$ cat config.mk
export PLATFORM = asap7
export DESIGN_NAME = wdt_controller_mips
export DESIGN_NICKNAME = d
export VERILOG_FILES = /design/src/rtl/wdt_controller_mips.sv
export SDC_FILE = /design/constraint.sdc
export NUM_CORES = 1
export LEC_CHECK = 0
export ABC_AREA = 1
export BUFFER_PORTS_ARGS = -buffer_cell BUFx4_ASAP7_75t_R
export CAP_MARGIN = 30
export CORE_ASPECT_RATIO = 2
export CORE_UTILIZATION = 30
export CORNER = TC
export DETAILED_ROUTE_END_ITERATION = 10
export PLACE_DENSITY_LB_ADDON = 0.15
export SKIP_CTS_REPAIR_TIMING = 1
export SLEW_MARGIN = 15
export SYNTH_ARGS = -nofsm -noshare
export SYNTH_HDL_FRONTEND = slang
export SYNTH_SLANG_ARGS = --single-unit
$ cat constraint.sdc
# times in ps, capacitances in fF
create_clock -name i_clk -period 360 [get_ports i_clk]
set_input_delay 36 -clock i_clk [delete_from_list [all_inputs] [get_ports i_clk]]
set_output_delay 36 -clock i_clk [all_outputs]
set_load 5 [all_outputs]
$ cat src/rtl/wdt_controller_mips.sv
// rtl/wdt_controller_mips.sv - watchdog timer that pulses the MIPS core reset on expiry
// Counts down from the wdt_set period, restarts on kick, fires a fixed-width reset pulse then re-arms.
module wdt_controller_mips #(
  parameter int          CNT_WIDTH          = 32,
  parameter int          RESET_PULSE_CYCLES = 4,
  parameter int unsigned DEFAULT_PERIOD     = 0,
  parameter int          TO_CNT_WIDTH       = 8
) (
  input  logic                    i_clk,
  input  logic                    i_reset,
  input  logic                    i_period_w_en,
  input  logic [CNT_WIDTH-1:0]    i_period,
  input  logic                    i_kick,
  input  logic                    i_timeout_clr,
  output logic                    o_cpu_reset,
  output logic                    o_timeout,
  output logic [TO_CNT_WIDTH-1:0] o_timeout_cnt,
  output logic [CNT_WIDTH-1:0]    o_count,
  output logic [1:0]              o_state
);

  localparam int PW = (RESET_PULSE_CYCLES > 1) ? $clog2(RESET_PULSE_CYCLES) : 1;
  localparam logic [PW-1:0]        PULSE_LAST  = PW'(RESET_PULSE_CYCLES - 1);
  localparam logic [CNT_WIDTH-1:0] DEF_PERIOD  = CNT_WIDTH'(DEFAULT_PERIOD);

  typedef enum logic [1:0] {
    S_DISABLED = 2'b00,
    S_COUNTING = 2'b01,
    S_FIRING   = 2'b10,
    S_INVALID  = 2'b11
  } state_t;

  localparam state_t RESET_STATE = (DEFAULT_PERIOD == 0) ? S_DISABLED : S_COUNTING;

  state_t                  state, state_n;
  logic [CNT_WIDTH-1:0]    period_reg, period_n;
  logic [CNT_WIDTH-1:0]    count_n;
  logic [PW-1:0]           pulse, pulse_n;
  logic                    cpu_reset_n, timeout_n, expiry;
  logic [TO_CNT_WIDTH-1:0] to_cnt_n;

  always_ff @(posedge i_clk) begin
    if (i_reset) begin
      state         <= RESET_STATE;
      period_reg    <= DEF_PERIOD;
      o_count       <= DEF_PERIOD;
      pulse         <= '0;
      o_cpu_reset   <= 1'b0;
      o_timeout     <= 1'b0;
      o_timeout_cnt <= '0;
    end else begin
      state         <= state_n;
      period_reg    <= period_n;
      o_count       <= count_n;
      pulse         <= pulse_n;
      o_cpu_reset   <= cpu_reset_n;
      o_timeout     <= timeout_n;
      o_timeout_cnt <= to_cnt_n;
    end
  end

  always_comb begin
    state_n     = state;
    period_n    = period_reg;
    count_n     = o_count;
    pulse_n     = pulse;
    cpu_reset_n = o_cpu_reset;
    timeout_n   = i_timeout_clr ? 1'b0 : o_timeout;
    to_cnt_n    = o_timeout_cnt;
    expiry      = 1'b0;

    case (state)
      S_DISABLED: begin
        count_n = '0;
        if (i_period_w_en) begin
          period_n = i_period;
          if (i_period != '0) begin
            count_n = i_period;
            state_n = S_COUNTING;
          end
        end
      end
      S_COUNTING: begin
        if (i_period_w_en) begin
          period_n = i_period;
          count_n  = i_period;
          if (i_period == '0) state_n = S_DISABLED;
        end else if (i_kick) begin
          count_n = period_reg;
        end else if (o_count == '0) begin
          expiry = 1'b1;
        end else begin
          count_n = o_count - CNT_WIDTH'(1);
        end
      end
      S_FIRING: begin
        count_n = '0;
        if (pulse == '0) begin
          cpu_reset_n = 1'b0;
          count_n     = period_reg;
          state_n     = S_COUNTING;
        end else begin
          pulse_n = pulse - PW'(1);
        end
      end
      default: begin
        state_n     = S_DISABLED;
        cpu_reset_n = 1'b0;
        count_n     = '0;
      end
    endcase

    // Expiry outranks a coincident flag clear.
    if (expiry) begin
      state_n     = S_FIRING;
      cpu_reset_n = 1'b1;
      pulse_n     = PULSE_LAST;
      timeout_n   = 1'b1;
      if (o_timeout_cnt != '1) to_cnt_n = o_timeout_cnt + TO_CNT_WIDTH'(1);
    end
  end

  assign o_state = state;

endmodule

# After elaboration in Yosys (flattened, before gate mapping)
# Cells that the tools add are included.
dict set report op_classes {
  n_eq_ne 16
  add_sub_neg 3
  reduce_logical 15
  muxes 26
}
# cell count
set op_table {}
lappend op_table {{$mux 32} 6}
lappend op_table {{$pmux 32 s3} 1}
lappend op_table {{$logic_not 32->1} 2}
lappend op_table {{$reduce_bool 32->1} 1}
lappend op_table {{$sub 32x1->32 const B} 1}
lappend op_table {{$mux 2} 9}
lappend op_table {{$ne 3x3->1 const B} 5}
lappend op_table {{$ne 2x2->1 const B} 6}
lappend op_table {{$reduce_and 5->1} 2}
lappend op_table {{$add 8x1->8 const B} 1}
lappend op_table {{$mux 1} 8}
lappend op_table {{$ne 8x8->1 const B} 1}
lappend op_table {{$reduce_and 2->1} 4}
lappend op_table {{$pmux 2 s3} 1}
lappend op_table {{$logic_not 2->1} 2}
lappend op_table {{$ne 4x4->1 const B} 1}
lappend op_table {{$reduce_bool 2->1} 2}
lappend op_table {{$reduce_or 2->1} 2}
lappend op_table {{$eq 2x1->1 const B} 1}
lappend op_table {{$eq 2x2->1 const B} 1}
lappend op_table {{$ne 2x1->1 const B} 1}
lappend op_table {{$pmux 1 s2} 1}
lappend op_table {{$sub 2x1->2 const B} 1}
dict set report word_totals {
  regBits 78
}

# Longest topological paths before layout
# Gate-level depths: netlist of the first run.
dict set report depth {
  word_depth 7
  depth_mapped 11
  depth_no_buf 10
}

# Least setup slack after synthesis of the first run
# No wires, ideal clock.
dict set report synth_path {
  path_type {register -> register}
  start {register o_count[0]}
  end {register o_count[22]}
  t_arrival_ps 290.9
  required_time_ps 339.1
  synth_period_minus_slack_ps 311.8
  setup_ps 20.9
  slack_ps 48.2
  stages_incl_launch_ff 11
  path_cell_list {DFFHQNx1 NAND2x2 NOR2x2 NAND2x2 NOR2x1 AND2x2 AND2x4 NOR2x2 INVx5 BUFx12f AOI21x1}
}
dict set report synth_via {
  elab_chain_len 5
  word_cells_on_any_way 7
  cone_classes {1 x add/sub; 1 x eq/ne; 4 x mux; 1 x reduce/logical}
}
# element line_no
set synth_lines {}
lappend synth_lines {{start: declaration} 18} ;# output logic [CNT_WIDTH-1:0] o_count,
lappend synth_lines {{start signal: assignment} 54} ;# o_count <= count_n;
lappend synth_lines {{$sub 32x1->32} 93} ;# count_n = o_count - CNT_WIDTH'(1);
lappend synth_lines {{$mux 32} 90} ;# end else if (o_count == '0) begin
lappend synth_lines {{$mux 32} 88} ;# end else if (i_kick) begin
lappend synth_lines {{$mux 32} 84} ;# if (i_period_w_en) begin
lappend synth_lines {{$pmux 32 s3} 72} ;# case (state)
# Several ways; a longest one is shown, not always the timed one. The select of a mux whose other input is x is not followed.
# A chain may end at the register's enable or synchronous reset.

# Worst setup path in the final report of the first run
dict set report layout_path {
  start {register o_count[0]}
  end {register o_count[8]}
}
# Same word-level chain as after synthesis.

==> results of run 1 <==
==> worst paths after layout <==
kind / from / depth (start not counted) / slack (ps) / to
max: o_count[0] / 9 / 25 / o_count[8]
min: i_reset / 2 / 15 / o_timeout_cnt[5]
min reg2reg: period_reg[31] / 3 / 66 / o_count[31]
max reg2reg: o_count[0] / 9 / 25 / o_count[8]
==> critical path, delay by kind of cell, from the launching register on <==
| kind | cells | cell delay [ps] |
|---|---|---|
| AOI/OAI and AO/OA | 1 | 27 |
| buffers and inverters | 1 | 32 |
| DFF | 1 | 69 |
| and+or+nand+nor | 7 | 189 |
==> metal layers <==
| metal | vias up | routed length [um] | GRT usage |
|---|---|---|---|
| M4 | 52 | 113 | 0.0217 |
| M5 | 0 | 58 | 0.0238 |
| M1 | 2209 | - | - |
| M7 | - | 0 | 0 |
| M2 | 3015 | 697 | 0.153 |
| M6 | 0 | 0 | 0 |
| M3 | 209 | 1090 | 0.177 |
==> layout make-up <==
type / instances / area share
Timing Repair Buffer: 97 / 0.111
Sequential cell: 78 / 0.259
Tap cell: 162 / 0.0538
Clock buffer: 10 / 0.0203
Multi-Input combinational cell: 422 / 0.493
Inverter: 109 / 0.0570
Clock inverter: 6 / 0.00615
==> cells in the final DEF (no fill, tap or decap), types with 2 or more instances in the layout <==
master / n
NAND2x1: 63
OAI21x1: 22
BUFx3: 16
DFFHQNx1: 78
AO32x1: 3
AND3x1: 40
INVx2: 4
NOR2x2: 4
NAND2x2: 3
XOR2x2: 16
OA21x2: 50
NOR2x1: 62
AND2x2: 42
AOI211x1: 6
INVx3: 5
OR3x1: 3
AO21x1: 36
INVx1: 101
BUFx4: 80
AO221x1: 3
BUFx8: 9
INVx5: 4
AOI22x1: 7
AO22x1: 4
AOI21x1: 39
NAND3x1: 3
AND4x1: 4
NOR3x1: 5
OR4x1: 2
==> stage by stage <==
step	power (uW)	area, um^2
2_1_floorplan	418	73.1
3_3_place_gp	461	85.5
3_5_place_dp	461	85.5
4_1_cts	670	87.8
5_1_grt	686	87.8
6_report	664	87.8
==> kinds of logic after synthesis <==
| group | share of synthesized area |
|---|---|
| compound gates | 0.260 |
| simple gates | 0.296 |
| xor+xnor | 0.0351 |
| flops | 0.311 |
| buf+inv | 0.0975 |
==> cells in the mapped netlist <==
master      n  area, um^2
BUFx6f      1       0.146
BUFx3       3       0.262
NAND2x1    63        5.51
NOR2x1     62        5.42
INVx1     101        4.42
OAI22x1     1       0.146
AND2x2     42        3.67
OR3x1       3       0.262
AND3x1     40        3.50
OA22x2      1       0.146
OA21x2     50        5.10
DFFHQNx1   78        22.7
NOR2x2      4       0.583
AO21x1     36        3.15
NAND3x1     3       0.481
AOI21x1    39        4.55
AO32x1      3       0.350
OR4x1       2       0.204
INVx2       4       0.233
NAND2x2     3       0.437
NOR3x1      5       0.802
OR5x1       1       0.117
AO22x1      4       0.525
INVx5       2       0.204
AO221x1     3       0.437
AOI22x1     7        1.02
BUFx12f     1       0.262
AND4x1      4       0.408
OAI21x1    22        2.57
INVx3       2       0.146
XOR2x2     16        2.57
AND5x1      1       0.117
BUFx2      20        1.46
AOI211x1    6        1.05
AND2x4      1       0.146
==> power groups by stage <==
stage	logic (uW)	registers (uW)	clock network [uW]
2_1_floorplan	131	288	0
3_3_place_gp	172	289	0
3_5_place_dp	172	289	0
4_1_cts	173	280	216
5_1_grt	180	281	225
6_report	171	280	212
==> results.ini, run 1 <==
[synth]
ys_warn_count = 1
synth_seq_cells = 78
syn-num-nets = 671
ys_types = 35
syn-instance-count = 634
avgSynthCellArea_um2 = 0.115
ys_seq_area_frac = 0.311
synth_area_um2 = 73.1

[floorplan]
die_x_um = 13.0
rows = 81
die_y_um = 24.1
num_io_pins = 81
design.core.area_um2 = 240
dieArea_um2 = 314
start_util = 0.305

[place]
numPlacedInstances = 868
dpl.hpwl_um = 1620
port-buffer-count = 80
place.gp.congestion = 0.530
post-place-ws_ps = 24.3

[sta]
worst_pin_slew_ps = 118
whs_ps = 14.6
fin_crit_ps = 335
skew_ps = 3.71
setup_tns_ps = 0
relSlewSlack = 0.632
fmax_mhz = 2980
period_share = 0.932
rsz0062_at_grt = no
setup_violations = 0
fin_ws_ps = 24.6
report.final.slew_viol_count = 0
hold_violations = 0

[flow_run]
maxCapViolations = 0

[hold_path]
hp-class = in -> reg

[final_layout]
drive_above_1_share = 0.330
fin_nets = 754
post_layout_nonfiller_instances = 884
area_delta_synth_final_pct = 20.0
fillCellCount = 1237
antennaDiodeCount = 0
fin_util = 0.366
final-seq-area_um2 = 22.7
multi_input_area_um2 = 43.3

[worst_setup_path]
slowest_delay_ps = 69
critical_path_arrival_ps = 380
crit_chain = NAND2x2 -> NOR2x2 -> NAND2x2 -> NOR2x1 -> AND2x2 -> AND2x4 -> NOR2x2 -> BUFx3 -> OA21x2
crit_required_ps = 404
slowest_stage = DFFHQNx1
worstSetupStartpointType = register
endpoint_kind = register
path_max_fanout = 12
crit_type = reg -> reg

[route]
via_per_inst = 6.20
routed_wl_um = 1960
dr.pass1.iters = 3
vias = 5485
drcViolationCount = 0
wl_per_cell_um = 2.22
ant_nets = 0
drt_iter0_drc = 96

[clocking]
cts_tree = built
clock_latency_ps = 57
root_buffer = BUFx8
clk_pin_slew_worst_paths_ps = 18
clk_path_buf_depth = 2
cts_sinks = 78
cts_max_level = 3
cts-buffers-inserted = 9

[run_status]
status = finished, final reports clean

[grt]
grt_overflow = 0
grt_pass1_vias = 5228
grt_pass1_wl_um = 2950
grt_max_degree = 36
grt_util_all_layers = 0.0780

[pwr]
power_density_nw_per_um2 = 7560
swShare = 0.324
seq_power_share = 0.422
p_clk_frac = 0.320
ir_worst_vdd_uv = 2290
combPwrFrac = 0.258
leakagePower_uw = 0.0775
p_int_uw = 448
power_switching_uw = 215

No activity file was read; power rests on OpenSTA's default activity.
==> inputs of run 2 (changes only) <==
- BUFFER_PORTS_ARGS: -buffer_cell BUFx4_ASAP7_75t_R -> -buffer_cell BUFx2_ASAP7_75t_R
==> run 2 against run 1 <==
Compared with the run above: first-iteration DRC count fell by 27%; clock skew fell by 0.26 ps; fmax barely moved; worst hold slack got worse by 3.6 ps; clock power barely moved; power fell by 0.72%; highest routed layer unchanged.
==> results.ini, run 2 (synthesis results as in run 1) <==
[clocking]
clk_path_buf_depth = 2  ; unchanged
cts_max_level = 3  ; unchanged
clk_pin_slew_worst_paths_ps = 16  ; -2 ps
cts-buffers-inserted = 9  ; unchanged
cts_tree = built
root_buffer = BUFx8
clock_latency_ps = 56  ; about the same
cts_sinks = 78  ; unchanged

[sta]
rsz0062_at_grt = no
relSlewSlack = 0.610  ; -0.0216
fmax_mhz = 2980  ; about the same
hold_violations = 0  ; unchanged
setup_tns_ps = 0  ; unchanged
period_share = 0.931  ; about the same
fin_crit_ps = 335  ; -0.139 ps
report.final.slew_viol_count = 0  ; unchanged
skew_ps = 3.45  ; -0.258 ps
worst_pin_slew_ps = 125  ; +6.90 ps
setup_violations = 0  ; unchanged

[floorplan]
num_io_pins = 81  ; unchanged
design.core.area_um2 = 240  ; unchanged
dieArea_um2 = 314  ; unchanged
die_y_um = 24.1  ; unchanged
die_x_um = 13.0  ; unchanged
start_util = 0.305  ; unchanged
rows = 81  ; unchanged

[route]
dr.pass1.iters = 4  ; +1
vias = 5391  ; -1.7%
wl_per_cell_um = 2.21  ; -0.60%
drcViolationCount = 0  ; unchanged
via_per_inst = 6.11  ; -1.6%
routed_wl_um = 1950  ; -0.71%
drt_iter0_drc = 70  ; -27%
ant_nets = 0  ; unchanged

[place]
place.gp.congestion = 0.535  ; +0.85%
port-buffer-count = 80  ; unchanged
place_area_um2 = 83.1  ; -2.8%
dpl.hpwl_um = 1600  ; -0.81%

[final_layout]
fin_nets = 753  ; -0.13%
area_delta_synth_final_pct = 16.9
fillCellCount = 1248  ; +0.89%
fin_area_um2 = 85.5  ; -2.6%
multi_input_area_um2 = 43.3  ; unchanged
final-seq-area_um2 = 22.7  ; unchanged
final_cell_mix = INVx1, BUFx2, DFFHQNx1
drive_above_1_share = 0.329  ; -0.000930
final_common_cell = INVx1
antennaDiodeCount = 0  ; unchanged

[pwr]
power_density_nw_per_um2 = 7710  ; +1.9%
ir_worst_vdd_uv = 2250  ; -1.6%
leakagePower_uw = 0.0722  ; -6.9%

[worst_setup_path]
endpoint_kind = register
path_max_fanout = 12  ; unchanged
cp_top_family = simple AND/OR/NAND/NOR gates
slowest_delay_ps = 69  ; about the same
critical_path_arrival_ps = 379  ; about the same
crit_type = reg -> reg
path_buf_inv = 1  ; unchanged
crit_required_ps = 404  ; about the same
worstSetupStartpointType = register
slowest_stage = DFFHQNx1
crit_chain = NAND2x2 -> NOR2x2 -> NAND2x2 -> NOR2x1 -> AND2x2 -> AND2x4 -> NOR2x2 -> BUFx3 -> OA21x2

[grt]
grt_pass1_wl_um = 2960  ; +0.27%
grt_util_all_layers = 0.0777  ; -0.000290
grt_pass1_vias = 5315  ; +1.7%
grt_overflow = 0  ; unchanged
grt_max_degree = 36  ; unchanged

[hold_path]
hp-class = in -> reg

[flow_run]
maxCapViolations = 0  ; unchanged

[run_status]
status = finished, final reports clean

run 2: changes by cell type in the layout (fill, tap and decap cells not counted), sizes merged:
cell / delta
INV: -4
BUF: +3
run 2: where the power goes:
group,switching (uW),internal (uW),leakage (uW),total [uW]
clock,93.8,121,0.00319,214
combinational,97.4,65.5,0.0515,163
sequential,11.2,270,0.0175,282
run 2: layout make-up:
type                            count  share of cell area
Clock buffer                       14              0.0263
Timing Repair Buffer               96              0.0860
Sequential cell                    78               0.266
Inverter                          109              0.0585
Clock inverter                      2             0.00171
Multi-Input combinational cell    422               0.506
Tap cell                          162              0.0553
run 2: worst paths after layout:
kind,slack [ps],startpoint,depth (start not counted),endpoint
setup / recovery,25,o_count[0],9,o_count[9]
hold / removal,11,i_timeout_clr,3,o_timeout
setup reg to reg,25,o_count[0],9,o_count[9]
hold reg to reg,66,period_reg[1],2,o_count[1]
run 2: metrics by stage:
step                utilization  instances  power (uW)  hold WS [ps]  setup slack (ps)
floorplan                     -        634         418          45.2              48.2
global placement          0.347        867         453          67.8              27.1
detailed placement        0.347        867         454          67.6              24.0
CTS                       0.357        883         665          9.06              26.1
global route              0.357        883         681          10.1              14.0
finish                    0.357        883         659          11.0              24.7
run 2: worst min-delay path, cell delays in order:
cell,delay (ps)
BUFx2,14
NOR2x1,7
OA21x2,22
run 2: layer usage:
layer | routed length, um | track usage
M2 | 707 | 0.155
M3 | 1070 | 0.175
M4 | 105 | 0.0181
M5 | 62 | 0.0256
M6 | 0 | 0
M7 | 0 | 0
==> inputs of run 3 (changes only) <==
- ABC_AREA: 1 -> default
==> run 3 against run 2 <==
Compared with the run above: first-iteration DRC count is 100% higher; highest routed layer unchanged; area after synthesis decreased by 13%; sequential power is essentially flat; fmax shrank 1.4%; cell count fell by 15%; critical path type unchanged.
==> results.ini, run 3 <==
[run_status]
status = finished, final reports clean

[place]
port-buffer-count = 80  ; unchanged
place.gp.congestion = 0.569  ; +6.3%
dpl.hpwl_um = 1410  ; -12%
post-place-ws_ps = 30.5  ; +6.45 ps

[synth]
ys_types = 35  ; unchanged
synth_fa_ha_area_frac = 0  ; unchanged
synth_xor_area_frac = 0.0633  ; +0.0283
async_flop_share = 0  ; unchanged
synth.largest_area_cell = DFFHQNx1
yosys-top-cells-area = DFFHQNx1, OA211x2, XNOR2x2
synth_seq_cells = 78  ; unchanged
synth_compound_area_frac = 0.249  ; -0.0118
yosysMostFrequentCell = INVx1
ys_warn_count = 1  ; unchanged
avgSynthCellArea_um2 = 0.127  ; +9.7%
synthSimpleGateAreaFrac = 0.236  ; -0.0605
syn-instance-count = 502  ; -21%
synth_top_area_share = 0.358  ; +0.0470
synth_area_um2 = 63.5  ; -13%
ys_seq_area_frac = 0.358  ; +0.0470
synth_common_cells = INVx1, DFFHQNx1, OA211x2, BUFx2
synth_ff_type = DFFHQNx1
syn-num-nets = 539  ; -20%
synth_comb_area_leader = compound AO/OA/AOI/OAI gates

[worst_setup_path]
endpoint_kind = register
crit_required_ps = 423  ; +19 ps
cp-endpoint = o_count[30]
reg2regPathDepth = 6  ; -3
reg2reg_from = o_count[2]
critical_path_arrival_ps = 403  ; +24 ps
r2r-end = o_count[30]
crit_type = reg -> reg
worstSetupStartpointType = register
r2r_setup_slack_ps = 20  ; -5 ps
path_max_fanout = 10  ; -2
startpoint = o_count[2]

[clocking]
clock_latency_ps = 66  ; +11 ps
root_buffer = BUFx4
clk_pin_slew_worst_paths_ps = 26  ; +10 ps
cts-buffers-inserted = 9  ; unchanged
cts_tree = built
cts_sinks = 78  ; unchanged
clk_path_buf_depth = 2  ; unchanged
cts_max_level = 3  ; unchanged

[pwr]
leakagePower_uw = 0.0642  ; -11%
combPwrFrac = 0.255  ; +0.008
swShare = 0.306  ; -0.00133
seq_power_share = 0.475  ; +0.048
p_clk_frac = 0.270  ; -0.055
p_int_uw = 410  ; -10%
power_density_nw_per_um2 = 7820  ; +1.4%
ir_worst_vdd_uv = 1830  ; -19%
power_switching_uw = 181  ; -11%

[route]
m4_length_um = 116  ; +10%
wl_per_cell_um = 2.42  ; +9.8%
wl_m2_um = 585  ; -17%
vias = 5139  ; -4.7%
drt_iter0_drc = 140  ; +100%
dr_wl_m3_um = 1040  ; -3.1%
drcViolationCount = 0  ; unchanged
routed_wl_um = 1810  ; -7.0%
ant_nets = 0  ; unchanged
dr.pass1.iters = 4  ; unchanged
via_per_inst = 6.87  ; +13%

[sta]
fmax_mhz = 2940  ; -1.4%
fin_crit_ps = 340  ; +4.73 ps
period_share = 0.944  ; +0.0132
setup_violations = 0  ; unchanged
worst_pin_slew_ps = 115  ; -9.67 ps
whs_ps = 3.97  ; -7.02 ps
setup_tns_ps = 0  ; unchanged
rsz0062_at_grt = no
relSlewSlack = 0.641  ; +0.0302
fin_ws_ps = 20.0  ; -4.73 ps
hold_violations = 0  ; unchanged
skew_ps = 4.89  ; +1.44 ps
report.final.slew_viol_count = 0  ; unchanged

[grt]
grt_util_all_layers = 0.0801  ; +0.00238
grt_pass1_wl_um = 2700  ; -8.7%
grt_max_degree = 40  ; +11%
grt_overflow = 0  ; unchanged
grt_pass1_vias = 4935  ; -7.1%

[floorplan]
dieArea_um2 = 278  ; -12%
die_y_um = 22.6  ; -6.2%
die_x_um = 12.3  ; -5.8%
start_util = 0.306  ; +0.000711
rows = 75  ; -7.4%
design.core.area_um2 = 208  ; -13%
num_io_pins = 81  ; unchanged

[flow_run]
maxCapViolations = 0  ; unchanged

[final_layout]
fin_nets = 631  ; -16%
fin_util = 0.364  ; +0.00743
area_delta_synth_final_pct = 19.0
multi_input_area_um2 = 34.8  ; -20%
final_common_cell = BUFx2
final_cell_mix = BUFx2, INVx1, DFFHQNx1
drive_above_1_share = 0.472  ; +0.143
antennaDiodeCount = 0  ; unchanged
fillCellCount = 1085  ; -13%
final-seq-area_um2 = 22.7  ; unchanged

[hold_path]
hp-class = in -> reg

[run 3: cell types whose count changed after synthesis, moves of 15 or more]
cell,change
XOR2x2,-15
OA21x2,-26
NAND2x1,-37
NOR2x1,-44
AO21x1,-19
AND3x1,-22
OA211x2,+38
AND2x2,-16
OAI21x1,-22
AOI21x1,-29
INVx1,-20
XNOR2x2,+23
[run 3: how the worst min path moves through the flow]
stage | startpoint | endpoint | slack (ps) | cells after the start
after floorplan | i_timeout_clr | o_timeout | 51 | 2
after global placement | o_cpu_reset | o_cpu_reset | 66 | 2
after detailed placement | o_cpu_reset | o_cpu_reset | 66 | 2
after CTS | i_timeout_clr | o_timeout | -7 | 3
after global routing | i_period[23] | period_reg[23] | 0.04 | 2
final | i_period[8] | period_reg[8] | 4 | 2
[run 3: through the flow]
step	total power [uW]	cells	cell area, um^2
global route	608	748	75.6
floorplan	406	502	63.5
global placement	440	724	73.4
CTS	591	739	75.0
finish	591	748	75.6
detailed placement	440	724	73.4
[run 3: layout make-up]
type | instances | area share
Multi-Input combinational cell | 310 | 0.460
Sequential cell | 78 | 0.301
Timing Repair Buffer | 113 | 0.114
Tap cell | 150 | 0.0578
Inverter | 82 | 0.0476
Clock buffer | 12 | 0.0174
Clock inverter | 3 | 0.00289
[run 3: power by group through the flow]
stage | Sequential, uW | Clock (uW) | Combinational [uW]
4_1_cts | 281 | 161 | 150
5_1_grt | 282 | 169 | 157
3_3_place_gp | 291 | 0 | 149
3_5_place_dp | 291 | 0 | 149
2_1_floorplan | 290 | 0 | 116
6_report | 281 | 160 | 151
[run 3: worst max-delay path, cell delays in order (launching register included)]
cell      delay [ps]
DFFHQNx1          65
AND4x2            53
AND3x1            64
AND5x1            52
XNOR2x2           36
AO222x2           41
AND2x2            20
[run 3: metal layers]
layer / vias to the layer above / part of all wire / global-route usage
M3: 311 / 0.57 / 0.192
M1: 1969 / - / -
M6: 0 / 0 / 0
M5: 0 / 0.038 / 0.0290
M4: 76 / 0.064 / 0.0191
M7: - / 0 / 0
M2: 2783 / 0.32 / 0.143
[run 3: kinds of logic (layout without fill, tap and decap cells)]
group | Yosys count | in the layout
DFF | 78 | 78
AOI/OAI and AO/OA | 130 | 130
and+or+nand+nor | 155 | 155
buffers and inverters | 114 | 210
xor gates and xnor gates | 25 | 25
